===== config.mk =====
export PLATFORM = ihp-sg13g2
export DESIGN_NAME = waveform_frame_ctrl
export DESIGN_NICKNAME = d
export VERILOG_FILES = /design/src/rtl/waveform_frame_ctrl.sv
export SDC_FILE = /design/constraint.sdc
export NUM_CORES = 1
export LEC_CHECK = 0
export ABC_AREA = 1
export ABC_CLOCK_PERIOD_IN_PS = 1200
export BUFFER_PORTS_ARGS = -buffer_cell sg13g2_buf_4
export CORE_ASPECT_RATIO = 0.9
export CORE_MARGIN = 20
export CORE_UTILIZATION = 25
export CTS_BUF_LIST = sg13g2_buf_4 sg13g2_buf_8 sg13g2_buf_16
export DETAILED_ROUTE_END_ITERATION = 10
export GPL_TIMING_DRIVEN = 0
export HOLD_SLACK_MARGIN = 0.08
export PLACE_DENSITY = 0.52
export SETUP_SLACK_MARGIN = 0.1
export SYNTH_ARGS = -nofsm -noshare
export SYNTH_HDL_FRONTEND = slang
export SYNTH_SLANG_ARGS = --single-unit

===== constraint.sdc =====
create_clock -name clk -period 1.2 [get_ports clk]
set_input_delay 0.18 -clock clk [delete_from_list [all_inputs] [get_ports clk]]
set_output_delay 0.18 -clock clk [all_outputs]
set_load 0.01 [all_outputs]

===== src/rtl/waveform_frame_ctrl.sv =====
// waveform_frame_ctrl
// Frame sequencer between the sample-to-pixel plotter and the pixel framebuffer.
// Each frame does four things in order:
//   - clear the back buffer;
//   - let the plotter draw one screen width of columns;
//   - wait for a VGA vsync falling edge;
//   - swap the buffers.
// The controller owns the framebuffer write port and picks the clear engine or
// the plotter as its source each cycle.
// Optional feature macro: WAVEFORM_DOUBLE_BUFFER_EN. When it is defined,
// fb_back_sel toggles on every swap. When it is undefined, fb_back_sel is held
// at 0, giving a single buffer.

module waveform_frame_ctrl #(
  parameter int SCREEN_WIDTH  = 640,
  parameter int SCREEN_HEIGHT = 480,
  parameter int ADDR_WIDTH    = $clog2(SCREEN_WIDTH * SCREEN_HEIGHT)
) (
  input  logic                  clk,
  input  logic                  resetn,
  input  logic                  run,
  input  logic                  vga_vsync,
  input  logic [ADDR_WIDTH-1:0] plot_addr,
  input  logic                  plot_data,
  input  logic                  plot_wr_en,
  input  logic                  plot_col_done,
  output logic                  plot_resetn,
  output logic                  plot_enable,
  output logic [ADDR_WIDTH-1:0] fb_addr,
  output logic                  fb_data,
  output logic                  fb_wr_en,
  output logic                  fb_back_sel,
  output logic                  frame_done,
  output logic                  overrun_err
);

  localparam int PIXELS    = SCREEN_WIDTH * SCREEN_HEIGHT;
  localparam int COL_WIDTH = $clog2(SCREEN_WIDTH + 1);
  localparam logic [ADDR_WIDTH-1:0] LAST_ADDR = ADDR_WIDTH'(PIXELS - 1);
  localparam logic [COL_WIDTH-1:0]  LAST_COL  = COL_WIDTH'(SCREEN_WIDTH - 1);

  typedef enum logic [2:0] {
    HOLD,
    CLEAR,
    PLOT,
    WAIT_VSYNC,
    SWAP
  } state_t;

  state_t state;
  state_t state_next;

  logic [ADDR_WIDTH-1:0] clear_addr;
  logic [ADDR_WIDTH-1:0] clear_addr_next;
  logic [COL_WIDTH-1:0]  col_count;
  logic [COL_WIDTH-1:0]  col_count_next;
  logic                  vsync_q;
  logic                  vsync_fall;

  logic [ADDR_WIDTH-1:0] fb_addr_next;
  logic                  fb_data_next;
  logic                  fb_wr_en_next;
  logic                  plot_enable_next;
  logic                  plot_resetn_next;
  logic                  back_sel_next;
  logic                  frame_done_next;
  logic                  overrun_next;

  // A falling edge is a high registered copy together with a low live level.
  assign vsync_fall = vsync_q & ~vga_vsync;

  // State register; reset abandons any frame and restarts with a full clear.
  always_ff @(posedge clk) begin
    if (!resetn) begin
      state <= CLEAR;
    end else begin
      state <= state_next;
    end
  end

  // Counters, the vsync history and all registered outputs.
  always_ff @(posedge clk) begin
    if (!resetn) begin
      clear_addr  <= '0;
      col_count   <= '0;
      vsync_q     <= 1'b1;
      fb_addr     <= '0;
      fb_data     <= 1'b0;
      fb_wr_en    <= 1'b0;
      plot_enable <= 1'b0;
      plot_resetn <= 1'b0;
      fb_back_sel <= 1'b0;
      frame_done  <= 1'b0;
      overrun_err <= 1'b0;
    end else begin
      clear_addr  <= clear_addr_next;
      col_count   <= col_count_next;
      vsync_q     <= vga_vsync;
      fb_addr     <= fb_addr_next;
      fb_data     <= fb_data_next;
      fb_wr_en    <= fb_wr_en_next;
      plot_enable <= plot_enable_next;
      plot_resetn <= plot_resetn_next;
      fb_back_sel <= back_sel_next;
      frame_done  <= frame_done_next;
      overrun_err <= overrun_next;
    end
  end

  // Next-state logic and write-port arbitration. Outputs are computed from the
  // next state so that the registered versions line up with the state itself.
  always_comb begin
    state_next       = state;
    clear_addr_next  = clear_addr;
    col_count_next   = col_count;
    fb_addr_next     = fb_addr;
    fb_data_next     = fb_data;
    fb_wr_en_next    = 1'b0;
    frame_done_next  = 1'b0;
    back_sel_next    = fb_back_sel;
    overrun_next     = overrun_err | (plot_wr_en & (state != PLOT));

    case (state)
      CLEAR: begin
        fb_wr_en_next = 1'b1;
        fb_addr_next  = clear_addr;
        fb_data_next  = 1'b0;
        if (clear_addr == LAST_ADDR) begin
          clear_addr_next = '0;
          state_next      = PLOT;
        end else begin
          clear_addr_next = clear_addr + ADDR_WIDTH'(1);
        end
      end
      PLOT: begin
        if (plot_wr_en) begin
          fb_wr_en_next = 1'b1;
          fb_addr_next  = plot_addr;
          fb_data_next  = plot_data;
        end
        if (plot_col_done) begin
          if (col_count == LAST_COL) begin
            col_count_next = '0;
            state_next     = WAIT_VSYNC;
          end else begin
            col_count_next = col_count + COL_WIDTH'(1);
          end
        end
      end
      WAIT_VSYNC: begin
        if (vsync_fall) begin
          state_next = SWAP;
        end
      end
      SWAP: begin
        frame_done_next = 1'b1;
`ifdef WAVEFORM_DOUBLE_BUFFER_EN
        back_sel_next = ~fb_back_sel;
`else
        back_sel_next = 1'b0;
`endif
        state_next = run ? CLEAR : HOLD;
      end
      HOLD: begin
        if (run) begin
          state_next = CLEAR;
        end
      end
      default: begin
        state_next = CLEAR;
      end
    endcase

    plot_enable_next = (state_next == PLOT);
    plot_resetn_next = (state_next == PLOT) || (state_next == WAIT_VSYNC) ||
                       (state_next == SWAP);
  end

endmodule


===== ihp-sg13g2_excerpts/config.mk =====
# From ihp-sg13g2/config.mk (excerpt)
# The design's config.mk overrides what is set with ?=.
export DONT_USE_CELLS += \
sg13g2_lgcp_1 \
sg13g2_sighold \
sg13g2_slgcp_1 \
sg13g2_dfrbp_2
export IO_PLACER_V ?= Metal2
export IO_PLACER_H ?= Metal3
export MIN_ROUTING_LAYER    ?= Metal2
export MAX_ROUTING_LAYER    ?= Metal5

===== ihp-sg13g2_excerpts/tech.lef =====
# From ihp-sg13g2/lef/sg13g2_tech.lef (excerpt)
LAYER Metal2
  TYPE ROUTING ;
  DIRECTION VERTICAL ;
  PITCH 0.48 ;
  WIDTH 0.20 ;
END Metal2
LAYER Metal3
  TYPE ROUTING ;
  DIRECTION HORIZONTAL ;
  PITCH 0.42 ;
  WIDTH 0.20 ;
END Metal3
LAYER Metal4
  TYPE ROUTING ;
  DIRECTION VERTICAL ;
  PITCH 0.48 ;
  WIDTH 0.20 ;
END Metal4
LAYER Metal5
  TYPE ROUTING ;
  DIRECTION HORIZONTAL ;
  PITCH 0.42 ;
  WIDTH 0.20 ;
END Metal5
# From ihp-sg13g2/lef/sg13g2_stdcell.lef (excerpt)
SITE CoreSite
  CLASS CORE ;
  SIZE 0.48 BY 3.78 ;
END CoreSite

===== ihp-sg13g2_excerpts/setRC.tcl =====
# From ihp-sg13g2/setRC.tcl (excerpt)
# Resistance in kohm and capacitance in pF, per um of wire. Final timing uses extracted values instead.
set_layer_rc -layer Metal2 -resistance 2.53519E-03 -capacitance 1.69121E-04
set_layer_rc -layer Metal3 -resistance 1.54329E-03 -capacitance 1.82832E-04
set_layer_rc -layer Metal4 -resistance 6.31424E-04 -capacitance 1.66454E-04
set_layer_rc -layer Metal5 -resistance 6.84051E-04 -capacitance 8.57431E-05
set_wire_rc -signal -resistance 2.07259E-03 -capacitance 1.73072E-04
set_wire_rc -clock -resistance 2.48603E-03 -capacitance 1.44812E-04

===== ihp-sg13g2_excerpts/cells.lib =====
/* An excerpt, not the whole library; the values are those that the flow read. It holds, for a
   selection of cell families, the type with the most total area after synthesis of run 1. It also
   covers part of the worst setup path after layout of run 1. Some of that path's arcs have their
   delay table, with only the index points near the path's slews and loads. Everything else is left
   out. */
/* ihp-sg13g2/lib/sg13g2_stdcell_typ_1p20V_25C.lib */
library (sg13g2_stdcell_typ_1p20V_25C) {
  delay_model : table_lookup;
  capacitive_load_unit (1,pf);
  leakage_power_unit : "1pW";
  time_unit : "1ns";
  voltage_unit : "1V";
  nom_temperature : 25;
  nom_voltage : 1.2;
  operating_conditions (sg13g2_stdcell_typ_1p20V_25C) {
    process : 1;
    temperature : 25;
    voltage : 1.2;
  }
  lu_table_template (TIMING_DELAY_7x7ds1) {
    variable_1 : input_net_transition;
    variable_2 : total_output_net_capacitance;
  }
  cell (sg13g2_a21oi_1) {
    area : 9.072;
    cell_leakage_power : 114.477;
    pin (Y) {
      direction : "output";
      function : "!((A1*A2)+B1)";
      max_capacitance : 0.3;
    }
    pin (A1) {
      direction : "input";
      capacitance : 0.00301392;
    }
    pin (A2) {
      direction : "input";
      capacitance : 0.00304949;
    }
    pin (B1) {
      direction : "input";
      capacitance : 0.00287829;
    }
  }
  cell (sg13g2_buf_1) {
    area : 7.2576;
    pin (X) {
      direction : "output";
      function : "A";
      max_capacitance : 0.3;
      timing () {
        related_pin : "A";
        timing_sense : positive_unate;
        timing_type : combinational;
        cell_fall (TIMING_DELAY_7x7ds1) {
          index_1 ("0.0966, 0.174, 0.3294");
          index_2 ("0.001, 0.0234");
          values ( \
            "0.0854813, 0.142136", \
            "0.105421, 0.163464", \
            "0.132725, 0.194589" \
          );
        }
      }
    }
    pin (A) {
      direction : "input";
      capacitance : 0.00226339;
    }
  }
  cell (sg13g2_buf_2) {
    area : 9.072;
    pin (X) {
      direction : "output";
      function : "A";
      max_capacitance : 0.6;
      timing () {
        related_pin : "A";
        timing_sense : positive_unate;
        timing_type : combinational;
        cell_rise (TIMING_DELAY_7x7ds1) {
          index_1 ("0.0186, 0.0966");
          index_2 ("0.001, 0.0468");
          values ( \
            "0.0560683, 0.126202", \
            "0.0935084, 0.164723" \
          );
        }
      }
    }
    pin (A) {
      direction : "input";
      capacitance : 0.00261926;
    }
  }
  cell (sg13g2_dfrbpq_1) {
    area : 48.9888;
    cell_leakage_power : 510.516;
    pin (Q) {
      direction : "output";
      function : "IQ";
      max_capacitance : 0.3;
    }
    pin (CLK) {
      direction : "input";
      capacitance : 0.00276968;
    }
    pin (D) {
      direction : "input";
      capacitance : 0.00141962;
    }
    pin (RESET_B) {
      direction : "input";
      capacitance : 0.00508666;
    }
    ff (IQ,IQN) {
      clear : "RESET_B'";
      clocked_on : "CLK";
      next_state : "D";
    }
  }
  cell (sg13g2_dfrbpq_2) {
    area : 50.8032;
    pin (Q) {
      direction : "output";
      function : "IQ";
      max_capacitance : 0.6;
      timing () {
        related_pin : "CLK";
        timing_sense : non_unate;
        timing_type : rising_edge;
        cell_rise (TIMING_DELAY_7x7ds1) {
          index_1 ("0.0186, 0.0966");
          index_2 ("0.001, 0.0468");
          values ( \
            "0.167479, 0.239245", \
            "0.205028, 0.276785" \
          );
        }
      }
    }
    pin (CLK) {
      direction : "input";
      capacitance : 0.00277906;
    }
    pin (D) {
      direction : "input";
      capacitance : 0.00142328;
    }
    pin (RESET_B) {
      direction : "input";
      capacitance : 0.00513072;
    }
    ff (IQ,IQN) {
      clear : "RESET_B'";
      clocked_on : "CLK";
      next_state : "D";
    }
  }
  cell (sg13g2_inv_1) {
    area : 5.4432;
    cell_leakage_power : 63.0032;
    pin (Y) {
      direction : "output";
      function : "!(A)";
      max_capacitance : 0.3;
    }
    pin (A) {
      direction : "input";
      capacitance : 0.00286745;
    }
  }
  cell (sg13g2_inv_4) {
    area : 10.8864;
    pin (Y) {
      direction : "output";
      function : "!(A)";
      max_capacitance : 1.2;
      timing () {
        related_pin : "A";
        timing_sense : negative_unate;
        timing_type : combinational;
        cell_fall (TIMING_DELAY_7x7ds1) {
          index_1 ("0.0186, 0.0966, 0.174");
          index_2 ("0.001, 0.0936");
          values ( \
            "0.0162646, 0.0721143", \
            "0.0319803, 0.117677", \
            "0.0399339, 0.151627" \
          );
        }
      }
    }
    pin (A) {
      direction : "input";
      capacitance : 0.0112211;
    }
  }
  cell (sg13g2_nand2_1) {
    area : 7.2576;
    cell_leakage_power : 81.2456;
    pin (Y) {
      direction : "output";
      function : "!(A*B)";
      max_capacitance : 0.3;
    }
    pin (A) {
      direction : "input";
      capacitance : 0.00288593;
    }
    pin (B) {
      direction : "input";
      capacitance : 0.00297812;
    }
  }
  cell (sg13g2_nand3_1) {
    area : 9.072;
    pin (Y) {
      direction : "output";
      function : "!(A*B*C)";
      max_capacitance : 0.3;
      timing () {
        related_pin : "A";
        timing_sense : negative_unate;
        timing_type : combinational;
        cell_fall (TIMING_DELAY_7x7ds1) {
          index_1 ("0.0186, 0.0966");
          index_2 ("0.001, 0.0234");
          values ( \
            "0.0439296, 0.180243", \
            "0.0694206, 0.217081" \
          );
        }
      }
    }
    pin (A) {
      direction : "input";
      capacitance : 0.00287977;
    }
    pin (B) {
      direction : "input";
      capacitance : 0.00300949;
    }
    pin (C) {
      direction : "input";
      capacitance : 0.00297917;
    }
  }
  cell (sg13g2_nor2_1) {
    area : 7.2576;
    pin (Y) {
      direction : "output";
      function : "!(A+B)";
      max_capacitance : 0.3;
      timing () {
        related_pin : "A";
        timing_sense : negative_unate;
        timing_type : combinational;
        cell_fall (TIMING_DELAY_7x7ds1) {
          index_1 ("0.0186, 0.0966");
          index_2 ("0.001, 0.0234");
          values ( \
            "0.025147, 0.0766595", \
            "0.0514367, 0.123247" \
          );
        }
      }
    }
    pin (A) {
      direction : "input";
      capacitance : 0.00304068;
    }
    pin (B) {
      direction : "input";
      capacitance : 0.00291906;
    }
  }
  cell (sg13g2_nor3_2) {
    area : 16.3296;
    pin (Y) {
      direction : "output";
      function : "!(A+B+C)";
      max_capacitance : 0.6;
      timing () {
        related_pin : "B";
        timing_sense : negative_unate;
        timing_type : combinational;
        cell_rise (TIMING_DELAY_7x7ds1) {
          index_1 ("0.0186, 0.0966");
          index_2 ("0.001, 0.0468, 0.078");
          values ( \
            "0.0646975, 0.269395, 0.406645", \
            "0.0892436, 0.298488, 0.43628" \
          );
        }
      }
    }
    pin (A) {
      direction : "input";
      capacitance : 0.00575969;
    }
    pin (B) {
      direction : "input";
      capacitance : 0.0057518;
    }
    pin (C) {
      direction : "input";
      capacitance : 0.00557185;
    }
  }
  cell (sg13g2_o21ai_1) {
    area : 9.072;
    cell_leakage_power : 126.64;
    pin (Y) {
      direction : "output";
      function : "!((A1+A2)*B1)";
      max_capacitance : 0.3;
    }
    pin (A1) {
      direction : "input";
      capacitance : 0.00337155;
    }
    pin (A2) {
      direction : "input";
      capacitance : 0.0033406;
    }
    pin (B1) {
      direction : "input";
      capacitance : 0.00320963;
    }
  }
}

Use of the excerpt's cells after synthesis of run 1

Instances and area:

| cell                          | number | total area (sq um) |
|---|---|---|
| dfrbpq_1                      | 58     | 2,841.4 |
| a21oi_1                       | 41     | 372.0 |
| o21ai_1                       | 35     | 317.5 |
| nand2_1                       | 42     | 304.8 |
| inv_1                         | 53     | 288.5 |
| nor2_1                        | 36     | 261.3 |
| buf_1                         | 13     | 94.3 |
| nand3_1                       | 9      | 81.6 |
| inv_4                         | 2      | 21.8 |
| nor3_2                        | 1      | 16.3 |
| types not in the excerpt (14) | 54     | 522.5 |
| total                         | 344    | 5,122.1 |

Worst setup path after layout of run 1, arc by arc

With extracted wires. A load is pins plus wire; the timer also models wire resistance, so a delay can differ from the table's value at that load.

Kind: flip-flop to flip-flop
Clock arrival at the launching flip-flop: 0.2875 ns

Arc by arc:

| cell     | arc    | edges      | input wire delay (ns) | input slew (ns) | fanout | output load (pF) | cell delay (ns) |
|---|---|---|---|---|---|---|---|
| dfrbpq_2 | CLK->Q | rise->rise | 0.0000                | 0.0258          | 1      | 0.0116           | 0.1875 |
| inv_4    | A->Y   | rise->fall | 0.0000                | 0.0375          | 2      | 0.0129           | 0.0281 |
| nor3_2   | B->Y   | fall->rise | 0.0002                | 0.0187          | 2      | 0.0221           | 0.1589 |
| inv_4    | A->Y   | rise->fall | 0.0005                | 0.1690          | 2      | 0.0183           | 0.0600 |
| nor2_2   | B->Y   | fall->rise | 0.0001                | 0.0421          | 2      | 0.0094           | 0.0642 |
| nand3_1  | A->Y   | rise->fall | 0.0001                | 0.0580          | 3      | 0.0182           | 0.1655 |
| buf_1    | A->X   | fall->fall | 0.0003                | 0.1704          | 1      | 0.0066           | 0.1189 |
| nor3_2   | C->Y   | fall->rise | 0.0001                | 0.0344          | 2      | 0.0072           | 0.0794 |
| buf_2    | A->X   | rise->rise | 0.0000                | 0.0832          | 2      | 0.0100           | 0.1010 |
| nor2_1   | A->Y   | rise->fall | 0.0001                | 0.0338          | 1      | 0.0057           | 0.0418 |
| nor3_1   | C->Y   | fall->rise | 0.0001                | 0.0301          | 1      | 0.0067           | 0.1102 |

Arrival time: 1.4047 ns
Required time: 1.3457 ns
Slack: -0.0590 ns

==> impl_metrics.toml, run 1 <==
[cells_and_area]
final_nets = 576
fin_util = 0.421
area_growth_pct = 63.9
drive_above_1_share = 0.326
num_antenna_cells = 0

[die]
rows = 35
die-area_mm2 = 0.0336
io_pins = 52
fp.dieW_um = 191
coreArea_mm2 = 0.0199
n_tap_cell = 0
initial_core_util = 0.257
die_h_um = 176

[global_route]
busiest_layer = "Metal2"
grt_overflow = 0
grt_util_metal2 = 0.119
grt_max_degree = 17
grt_util_metal3 = 0.0839
grt_pass1_vias = 2838
antenna_found_initial = 0
grt_usage = 0.0498
grt_first_pass_wirelength_um = 18400
grt_util_metal4 = 0

[setup_path]
r2r_start = "state[0]"
path_max_fanout = 3
reg2reg_slack_ps = -60
critPathArrivalTime_ps = 1400
cp_data_required_time_ps = 1350
endpoint = "clear_addr[9]"
end_kind = "register"
startpoint = "state[0]"
reg2reg_to = "clear_addr[9]"
setup.worst_path.start_class = "register"
path_class = "reg2reg"
r2r_cells = 10

[route]
drc = 0
final_antenna_net_count = 0
first_pass_iters = 4
routed_wl_um = 12400
via_per_inst = 4.99
drt-initial-drc-count = 103
wl_per_cell_um = 22.1
vias = 2806

[logic_synthesis]
ys_types = 24
synth.yosys.seq_area_share = 0.555
yosys-top-cells-count = "dfrbpq_1 (58), inv_1 (53), nand2_1 (42)"
synthCells = 344
yosysTopAreaCell = "dfrbpq_1"
synth_seq_cells = 58
yosys-top-cells-area = "dfrbpq_1 (55%), a21oi_1 (7.3%), o21ai_1 (6.2%)"
syn_avg_cell_area_um2 = 14.9
netlist_area_mm2 = 0.00512
synthFlopType = "dfrbpq_1"
yosysMostFrequentCell = "dfrbpq_1"
synth.top_cell.area_share = 0.555
yosys_warnings = 1

[clocking]
cts_root_buf = "buf_8"
cts_made_buffers = 17
numClockSinks = 58
tritoncts = "built"
clk_latency_ps = 300
clkTransAtPathRegs_ps = 30
cts-htree-levels = 4
clockBufferDepth = 2

[sta]
tightest_slew_ps = 223
rsz0062_at_grt = "yes"
setup_tns_ps = -121
setup_viol = 5
max-slew-margin-rel = 0.911
whs_ps = 138
postLayoutSetupSlackWorst_ps = -59.0
hold_viol_final = 0
skew_ps = 14.4
timing.fmax_ghz = 0.794
final_period_minus_worst_setup_slack_ps = 1260
drv_slew = 0
period_share = 1.05
drv_fanout = 1

[outcome]
outcome = "complete, but fails checks"
violations = "max-fanout violations, negative setup slack"

[placed_design]
routabilityCongestion = 0.503
port_buffers = 49
dp_slack_ps = -377
dp.final_hpwl_um = 8940

[pwr]
ir_drop_uv = 18900
leakage_nw = 784
power_density_mw_per_mm2 = 669

[run]
cap_viol_max_count = 0

[min_path]
min_path_type = "in2reg"
hp-start = "plot_addr[10]"
-- critical path: stages (launching register included) --
cell and delay [ps]:
dfrbpq_2 190, inv_4 30, nor3_2 160, inv_4 60, nor2_2 60, nand3_1 170, buf_1 120, nor3_2 80
buf_2 100, nor2_1 40, nor3_1 110
-- cell type report --
cell class	count	area (µm²)
clock inverters	14	76.2
inverters	55	343
fillers	1235	11500
flip-flops and latches	58	2860
repair buffers	130	1650
clock buffers	17	749
multi-input cells	216	2100
tie cells	59	428
plain buffers	13	187
-- routing by layer --
metal / wire [µm] / up-vias
Metal1: - / 1534
Metal2: 6410 / 1220
Metal3: 5660 / 52
Metal4: 366 / 0
Metal5: 0 / -
-- timing repair --
item,in CTS,in global routing
pin swaps,24,50
endpoints found under the setup margin,44,53
gates resized for setup,50,82
hold buffers,4,0
endpoints found under the hold margin,4,0
setup buffers,34,29
-- stage by stage --
step,cells,area [µm²],power [mW]
2_1_floorplan,401,5550,2.72
3_3_place_gp,450,6260,2.79
3_5_place_dp,464,6360,2.79
4_1_cts,533,7740,5.64
5_1_grt,562,8390,5.78
6_report,562,8390,5.61
-- cell families after synthesis --
group / Yosys count / synth area share
compound gates: 77 / 0.137
xor+xnor: 1 / 0.00283
other cells: 2 / 0.00283
flops: 58 / 0.555
buf+inv: 68 / 0.0790
simple gates: 138 / 0.223
-- registers in the layout (all words and copies together) (netlist names) --
| name | cells |
|---|---|
| plot_enable | 1 |
| vsync_q | 1 |
| fb_wr_en | 1 |
| fb_addr | 19 |
| overrun_err | 1 |
| fb_data | 1 |
| frame_done | 1 |
| state | 3 |
| plot_resetn | 1 |
| clear_addr | 19 |
| col_count | 10 |
-- how the worst min path moves through the flow --
stage,end,slack (ps),cells after the start
finish,fb_addr[10],140,4
global route,fb_addr[10],120,4
CTS,fb_addr[10],120,4
detailed placement,overrun_err,280,2
global placement,overrun_err,280,2
floorplan,clear_addr[12],270,2
-- placed cells by master, fill, tap and decap left out, drive strengths merged --
cell / synthesis / layout
dfrbpq: 58 / 58
a21oi: 41 / 41
or2: 1 / 1
and2: 2 / 2
nor4: 2 / 2
nor2b: 9 / 9
nor2: 41 / 41
tiehi: 1 / 58
inv: 55 / 69
dlygate4sd3: 0 / 4
nand2: 45 / 45
xnor2: 1 / 1
nand2b: 1 / 1
o21ai: 35 / 35
nor3: 26 / 26
a221oi: 1 / 1
tielo: 1 / 1
nand4: 2 / 2
buf: 13 / 156
nand3: 9 / 9
-- report_power, final --
| group | total (mW) | internal, mW | switching (mW) |
|---|---|---|---|
| sequential | 2.64 | 2.63 | 0.00659 |
| combinational | 0.153 | 0.0760 | 0.0766 |
| clock | 2.82 | 2.03 | 0.795 |
Power figures use the tool's default switching activity.
==> inputs of run 2 (changes only) <==
--- a/config.mk
+++ b/config.mk
@@ -8,7 +8,6 @@
 export ABC_AREA = 1
 export ABC_CLOCK_PERIOD_IN_PS = 1200
 export BUFFER_PORTS_ARGS = -buffer_cell sg13g2_buf_4
-export CORE_ASPECT_RATIO = 0.9
 export CORE_MARGIN = 20
 export CORE_UTILIZATION = 25
 export CTS_BUF_LIST = sg13g2_buf_4 sg13g2_buf_8 sg13g2_buf_16
==> run 2 against run 1 <==
The run ends with max-fanout violations unresolved. Cell count is 0.89% lower. Cell area shrank 1.1%. Register-to-register slack improved by 60 ps. Largest cell class unchanged. Highest routed layer unchanged.
==> impl_metrics.toml, run 2 (synthesis results as in run 1) <==
[cells_and_area]
area_growth_pct = 62.1
final_nets = 570
drive_above_1_share = 0.327
fin_util = 0.417
top_regs = "clear_addr (19), fb_addr (19), col_count (10)"
final_cell_mix = "inv_1 (58), tiehi (58), buf_1 (53), buf_4 (53), dfrbpq_1 (46)"
num_antenna_cells = 0
fillerInstances = 1251
fin_area_mm2 = 0.00830

[route]
via_per_inst = 5.02
final_antenna_net_count = 0
drc = 0
dr_wl_metal3_um = 5630
wl_per_cell_um = 21.9
first_pass_iters = 4
routed_wl_um = 12200
wl_metal2_um = 6340
vias = 2796
drt-initial-drc-count = 110
wl_metal4_um = 202

[setup_path]
crit_family = "simple AND/OR/NAND/NOR gates"
worst-path-buf-inv = 5
cp_common_cell = "nor2_2"
r2r_cells = 11
slowest_stage = "dfrbpq_2"
max_stage_delay_ps = 190
cp_data_required_time_ps = 1370
path_class = "reg2reg"
critical_path_depth = 11
path_cells = "inv_4, nor3_2, inv_4, nor2_2, nand3_1, nor2_2, buf_1, buf_1, buf_2, nor2_2, nor3_2"
end_kind = "register"
setup.worst_path.start_class = "register"
path_max_fanout = 3
critPathArrivalTime_ps = 1360

[run]
cap_viol_max_count = 0

[sta]
tightest_slew_ps = 216
drv_slew = 0
skew_ps = 9.40
rsz0062_at_grt = "yes"
timing.fmax_ghz = 0.837
period_share = 0.995
hold_viol_final = 0
final_period_minus_worst_setup_slack_ps = 1190
max-slew-margin-rel = 0.914
setup_viol = 0
whs_ps = 144
drv_fanout = 1

[die]
die-area_mm2 = 0.0335
initial_core_util = 0.257
die_h_um = 183
fp.dieW_um = 183
n_tap_cell = 0
coreArea_mm2 = 0.0199
io_pins = 52
rows = 37

[min_path]
min_path_type = "in2reg"
holdPathStages = 4

[pwr]
ir_drop_uv = 7330
switching_share = 0.155
p_total_mw = 5.61
power_density_mw_per_mm2 = 675
p_sw_mw = 0.872
leakage_nw = 782
seqPwrFrac = 0.471
combPwrFrac = 0.027
internal-power_mw = 4.74
p_clk_frac = 0.502

[outcome]
outcome = "complete, but fails checks"
violations = "max-fanout violations"

[global_route]
grt_usage = 0.0508
antenna_found_initial = 0
grt_overflow = 0
grt_pass1_vias = 2827
grt_max_degree = 17
grt_first_pass_wirelength_um = 18800

[clocking]
tritoncts = "built"
clkTransAtPathRegs_ps = 30
cts-htree-levels = 4
numClockSinks = 58
clk_latency_ps = 290
cts_root_buf = "buf_8"
cts_made_buffers = 17
clockBufferDepth = 2

[placed_design]
dp.final_hpwl_um = 8820
routabilityCongestion = 0.522
placed_cell_area_mm2 = 0.00636
port_buffers = 49
[run 2: changes by cell type in the layout (fill, tap and decap cells not counted), sizes merged]
cell  delta
buf      -6
inv      +1
[run 2: path summary, 6_finish.rpt]
path                startpoint            end  slack (ps)
setup reg to reg      state[0]  clear_addr[8]           6
hold reg to reg     fb_addr[0]     fb_addr[0]         290
hold / removal    plot_addr[4]     fb_addr[4]         140
setup / recovery      state[0]  clear_addr[8]           6
[run 2: final cells by class]
class                           instances  area (µm²)  share of cell area
Clock inverter                         15        81.6             0.00983
Timing Repair Buffer                  124        1560               0.188
Tie cell                               59         428              0.0516
Sequential cell                        58        2860               0.345
Multi-Input combinational cell        216        2110               0.255
Clock buffer                           17         749              0.0902
Buffer                                 13         169              0.0203
Inverter                               55         336              0.0404
[run 2: stage by stage]
step	std cells	setup slack [ps]	TNS (ps)
floorplan	401	63.1	0
global placement	450	-249	-3300
detailed placement	464	-385	-5850
CTS	539	11.8	0
global route	557	-78.6	-753
finish	557	5.80	0
[run 2: power by group through the flow]
stage	Sequential, mW	Combinational (mW)	Clock (mW)
6_report	2.64	0.152	2.82
4_1_cts	2.64	0.145	2.87
5_1_grt	2.64	0.170	2.96
3_3_place_gp	2.66	0.130	0
3_5_place_dp	2.66	0.134	0
2_1_floorplan	2.66	0.0578	0
[run 2: tightest hold or removal path: stages]
cell and delay [ps]:
buf_4 60, nor2b_2 80, a21oi_2 40, a21oi_2 50
[run 2: layer usage]
layer / global-route usage / part of all wire / vias up
Metal4: 0 / 0.017 / 0
Metal1: - / - / 1511
Metal5: 0 / 0 / -
Metal2: 0.121 / 0.52 / 1241
Metal3: 0.0856 / 0.46 / 44
[run 2: what timing repair did]
| item | CTS | global route |
|---|---|---|
| endpoints found under the setup margin | 45 | 50 |
| pin swaps | 26 | 45 |
| hold buffers | 4 | 0 |
| setup buffers | 39 | 18 |
| endpoints found under the hold margin | 3 | 0 |
| gates resized for setup | 58 | 70 |
==> inputs of run 3 (changes only) <==
--- a/config.mk
+++ b/config.mk
@@ -5,7 +5,6 @@
 export SDC_FILE = /design/constraint.sdc
 export NUM_CORES = 1
 export LEC_CHECK = 0
-export ABC_AREA = 1
 export ABC_CLOCK_PERIOD_IN_PS = 1200
 export BUFFER_PORTS_ARGS = -buffer_cell sg13g2_buf_4
 export CORE_MARGIN = 20
==> run 3 against run 2 <==
The run still ends with max-fanout violations unresolved. Global-route usage fell by 0.43 points. Cell count fell by 11%. Cell area fell by 0.22%. Setup slack improved by 5.9 ps. Utilization fell by 0.91 points. Largest cell class unchanged. Largest power group unchanged.
==> impl_metrics.toml, run 3 <==
[placed_design]
routabilityCongestion = 0.481
placed_cell_area_mm2 = 0.00657
dp.final_hpwl_um = 8270
port_buffers = 50

[route]
drt-initial-drc-count = 91
final_antenna_net_count = 0
via_per_inst = 5.03
routed.top_layer = "Metal4"
wl_metal4_um = 121
drc = 0
wl_metal2_um = 6450
first_pass_iters = 4
routed_wl_um = 11500
wl_per_cell_um = 23.1
vias = 2496
dr_wl_metal3_um = 4890

[setup_path]
reg2reg_slack_ps = 10
max_stage_delay_ps = 180
worst-path-buf-inv = 7
path_max_fanout = 8
setup.worst_path.start_class = "register"
r2r_cells = 11
cp_data_required_time_ps = 1370
crit_family = "buffers and inverters"
path_class = "reg2reg"
path_cells = "buf_8, buf_16, buf_8, nand2b_1, a21oi_2, buf_2, buf_1, buf_2, buf_8, nand2b_1, a21oi_2"
r2r_start = "state[1]"
critPathArrivalTime_ps = 1360
cp_common_cell = "buf_8"
reg2reg_to = "fb_addr[12]"
slowest_stage = "dfrbpq_1"
end_kind = "register"

[sta]
tightest_slew_ps = 239
hold_viol_final = 0
drv_slew = 0
max-slew-margin-rel = 0.905
skew_ps = 13.4
final_period_minus_worst_setup_slack_ps = 1190
rsz0062_at_grt = "yes"
whs_ps = 95.2
setup_tns_ps = 0
period_share = 0.990
drv_fanout = 1
timing.fmax_ghz = 0.842
setup_viol = 0

[pwr]
leakage_nw = 816
ir_drop_uv = 13900
power_density_mw_per_mm2 = 672

[logic_synthesis]
netlist_area_mm2 = 0.00533
synth.top_cell.area_share = 0.533
syn_avg_cell_area_um2 = 17.8
synth.yosys.seq_area_share = 0.533
synthCells = 300
yosys-top-cells-count = "dfrbpq_1 (58), nand2_1 (32), nor2_1 (29)"
synthFlopType = "dfrbpq_1"
yosysTopAreaCell = "dfrbpq_1"
yosysMostFrequentCell = "dfrbpq_1"
yosys_warnings = 1
yosys-top-cells-area = "dfrbpq_1 (53%), mux2_1 (6.8%), xor2_1 (5.4%)"
synth_seq_cells = 58
ys_types = 33

[clocking]
numClockSinks = 58
clkTransAtPathRegs_ps = 30
cts_made_buffers = 17
cts-htree-levels = 4
tritoncts = "built"
clockBufferDepth = 2
cts_root_buf = "buf_8"
clk_latency_ps = 300

[global_route]
grt_pass1_vias = 2665
grt_overflow = 0
grt_max_degree = 17
grt_usage = 0.0464
antenna_found_initial = 0
grt_first_pass_wirelength_um = 17500

[die]
rows = 37
n_tap_cell = 0
io_pins = 52
die_h_um = 186
initial_core_util = 0.262
fp.dieW_um = 186
die-area_mm2 = 0.0346
coreArea_mm2 = 0.0203

[min_path]
hp-start = "plot_wr_en"
min_to = "overrun_err"
holdPathStages = 3
min_path_type = "in2reg"

[cells_and_area]
fillerInstances = 1259
drive_above_1_share = 0.264
final_nets = 518
top_regs = "clear_addr (19), fb_addr (19), col_count (10)"
final_cell_mix = "tiehi (58), buf_4 (51), dfrbpq_1 (46), buf_1 (45), nand2_1 (28)"
num_antenna_cells = 0
final_common_cell = "tiehi"
fin_area_mm2 = 0.00829
area_growth_pct = 55.4

[outcome]
violations = "max-fanout violations"
outcome = "complete, but fails checks"

[run]
cap_viol_max_count = 0
## run 3: cell count changes in the layout (fill, tap and decap cells not counted), sizes merged, moves of 20 or more
| cell | previous run | this run |
|---|---|---|
| nand2b | 1 | 27 |
| mux2 | 0 | 20 |
| nor3 | 26 | 4 |
| inv | 70 | 11 |
| o21ai | 35 | 3 |
| xor2 | 0 | 20 |
## run 3: worst max path at each step
stage	start	depth (start not counted)	to	slack [ps]
floorplan	state[0]	5	clear_addr[12]	130
global placement	state[0]	7	fb_addr[12]	-200
detailed placement	state[1]	10	fb_addr[12]	-430
CTS	state[1]	11	fb_addr[12]	40
global route	state[2]	8	plot_resetn	-30
finish	state[1]	11	fb_addr[12]	10
## run 3: per-layer routing
| metal | vias to the layer above | GRT usage |
|---|---|---|
| Metal5 | - | 0 |
| Metal4 | 0 | 0 |
| Metal3 | 18 | 0.0731 |
| Metal2 | 1077 | 0.118 |
| Metal1 | 1401 | - |
## run 3: logic make-up after synthesis
group	share of synthesized area
flip-flops	0.533
buffers and inverters	0.0300
multiplexers	0.0681
other	0.00272
XOR/XNOR	0.0708
AND/OR/NAND/NOR	0.230
AO/OA/AOI/OAI	0.0657
## run 3: layout make-up
class                   instances  area (µm²)  share of cell area
plain buffers                  15         249              0.0300
clock buffers                  17         749              0.0904
clock inverters                 6        32.7             0.00394
inverters                       5        27.2             0.00328
multi-input cells             220        2400               0.290
flip-flops and latches         58        2860               0.346
tie cells                      59         428              0.0517
repair buffers                116        1530               0.185
## run 3: through the flow
step,util,setup slack (ps),instances,power (mW)
after floorplan,-,135,357,2.72
after global placement,0.318,-195,407,2.80
after detailed placement,0.323,-435,421,2.80
after CTS,0.397,44.8,488,5.62
after global routing,0.407,-25.4,496,5.73
final,0.407,11.7,496,5.57
## run 3: repair_timing
| item | in CTS | in global routing |
|---|---|---|
| hold endpoints to repair | 4 | 0 |
| resized for setup | 60 | 24 |
| hold buffers | 5 | 0 |
| endpoints found under the setup margin | 51 | 44 |
| pin swaps | 25 | 11 |
| setup buffers | 39 | 8 |
## run 3: worst min-delay path, stage by stage
cell     delay (ps)
buf_4            70
a21oi_1          70
nor2_1           30
## run 3: power breakdown
| part | internal (mW) | switching (mW) |
|---|---|---|
| combinational | 0.0770 | 0.0741 |
| clock | 2.00 | 0.767 |
| sequential | 2.64 | 0.00920 |
| total | 4.72 | 0.850 |
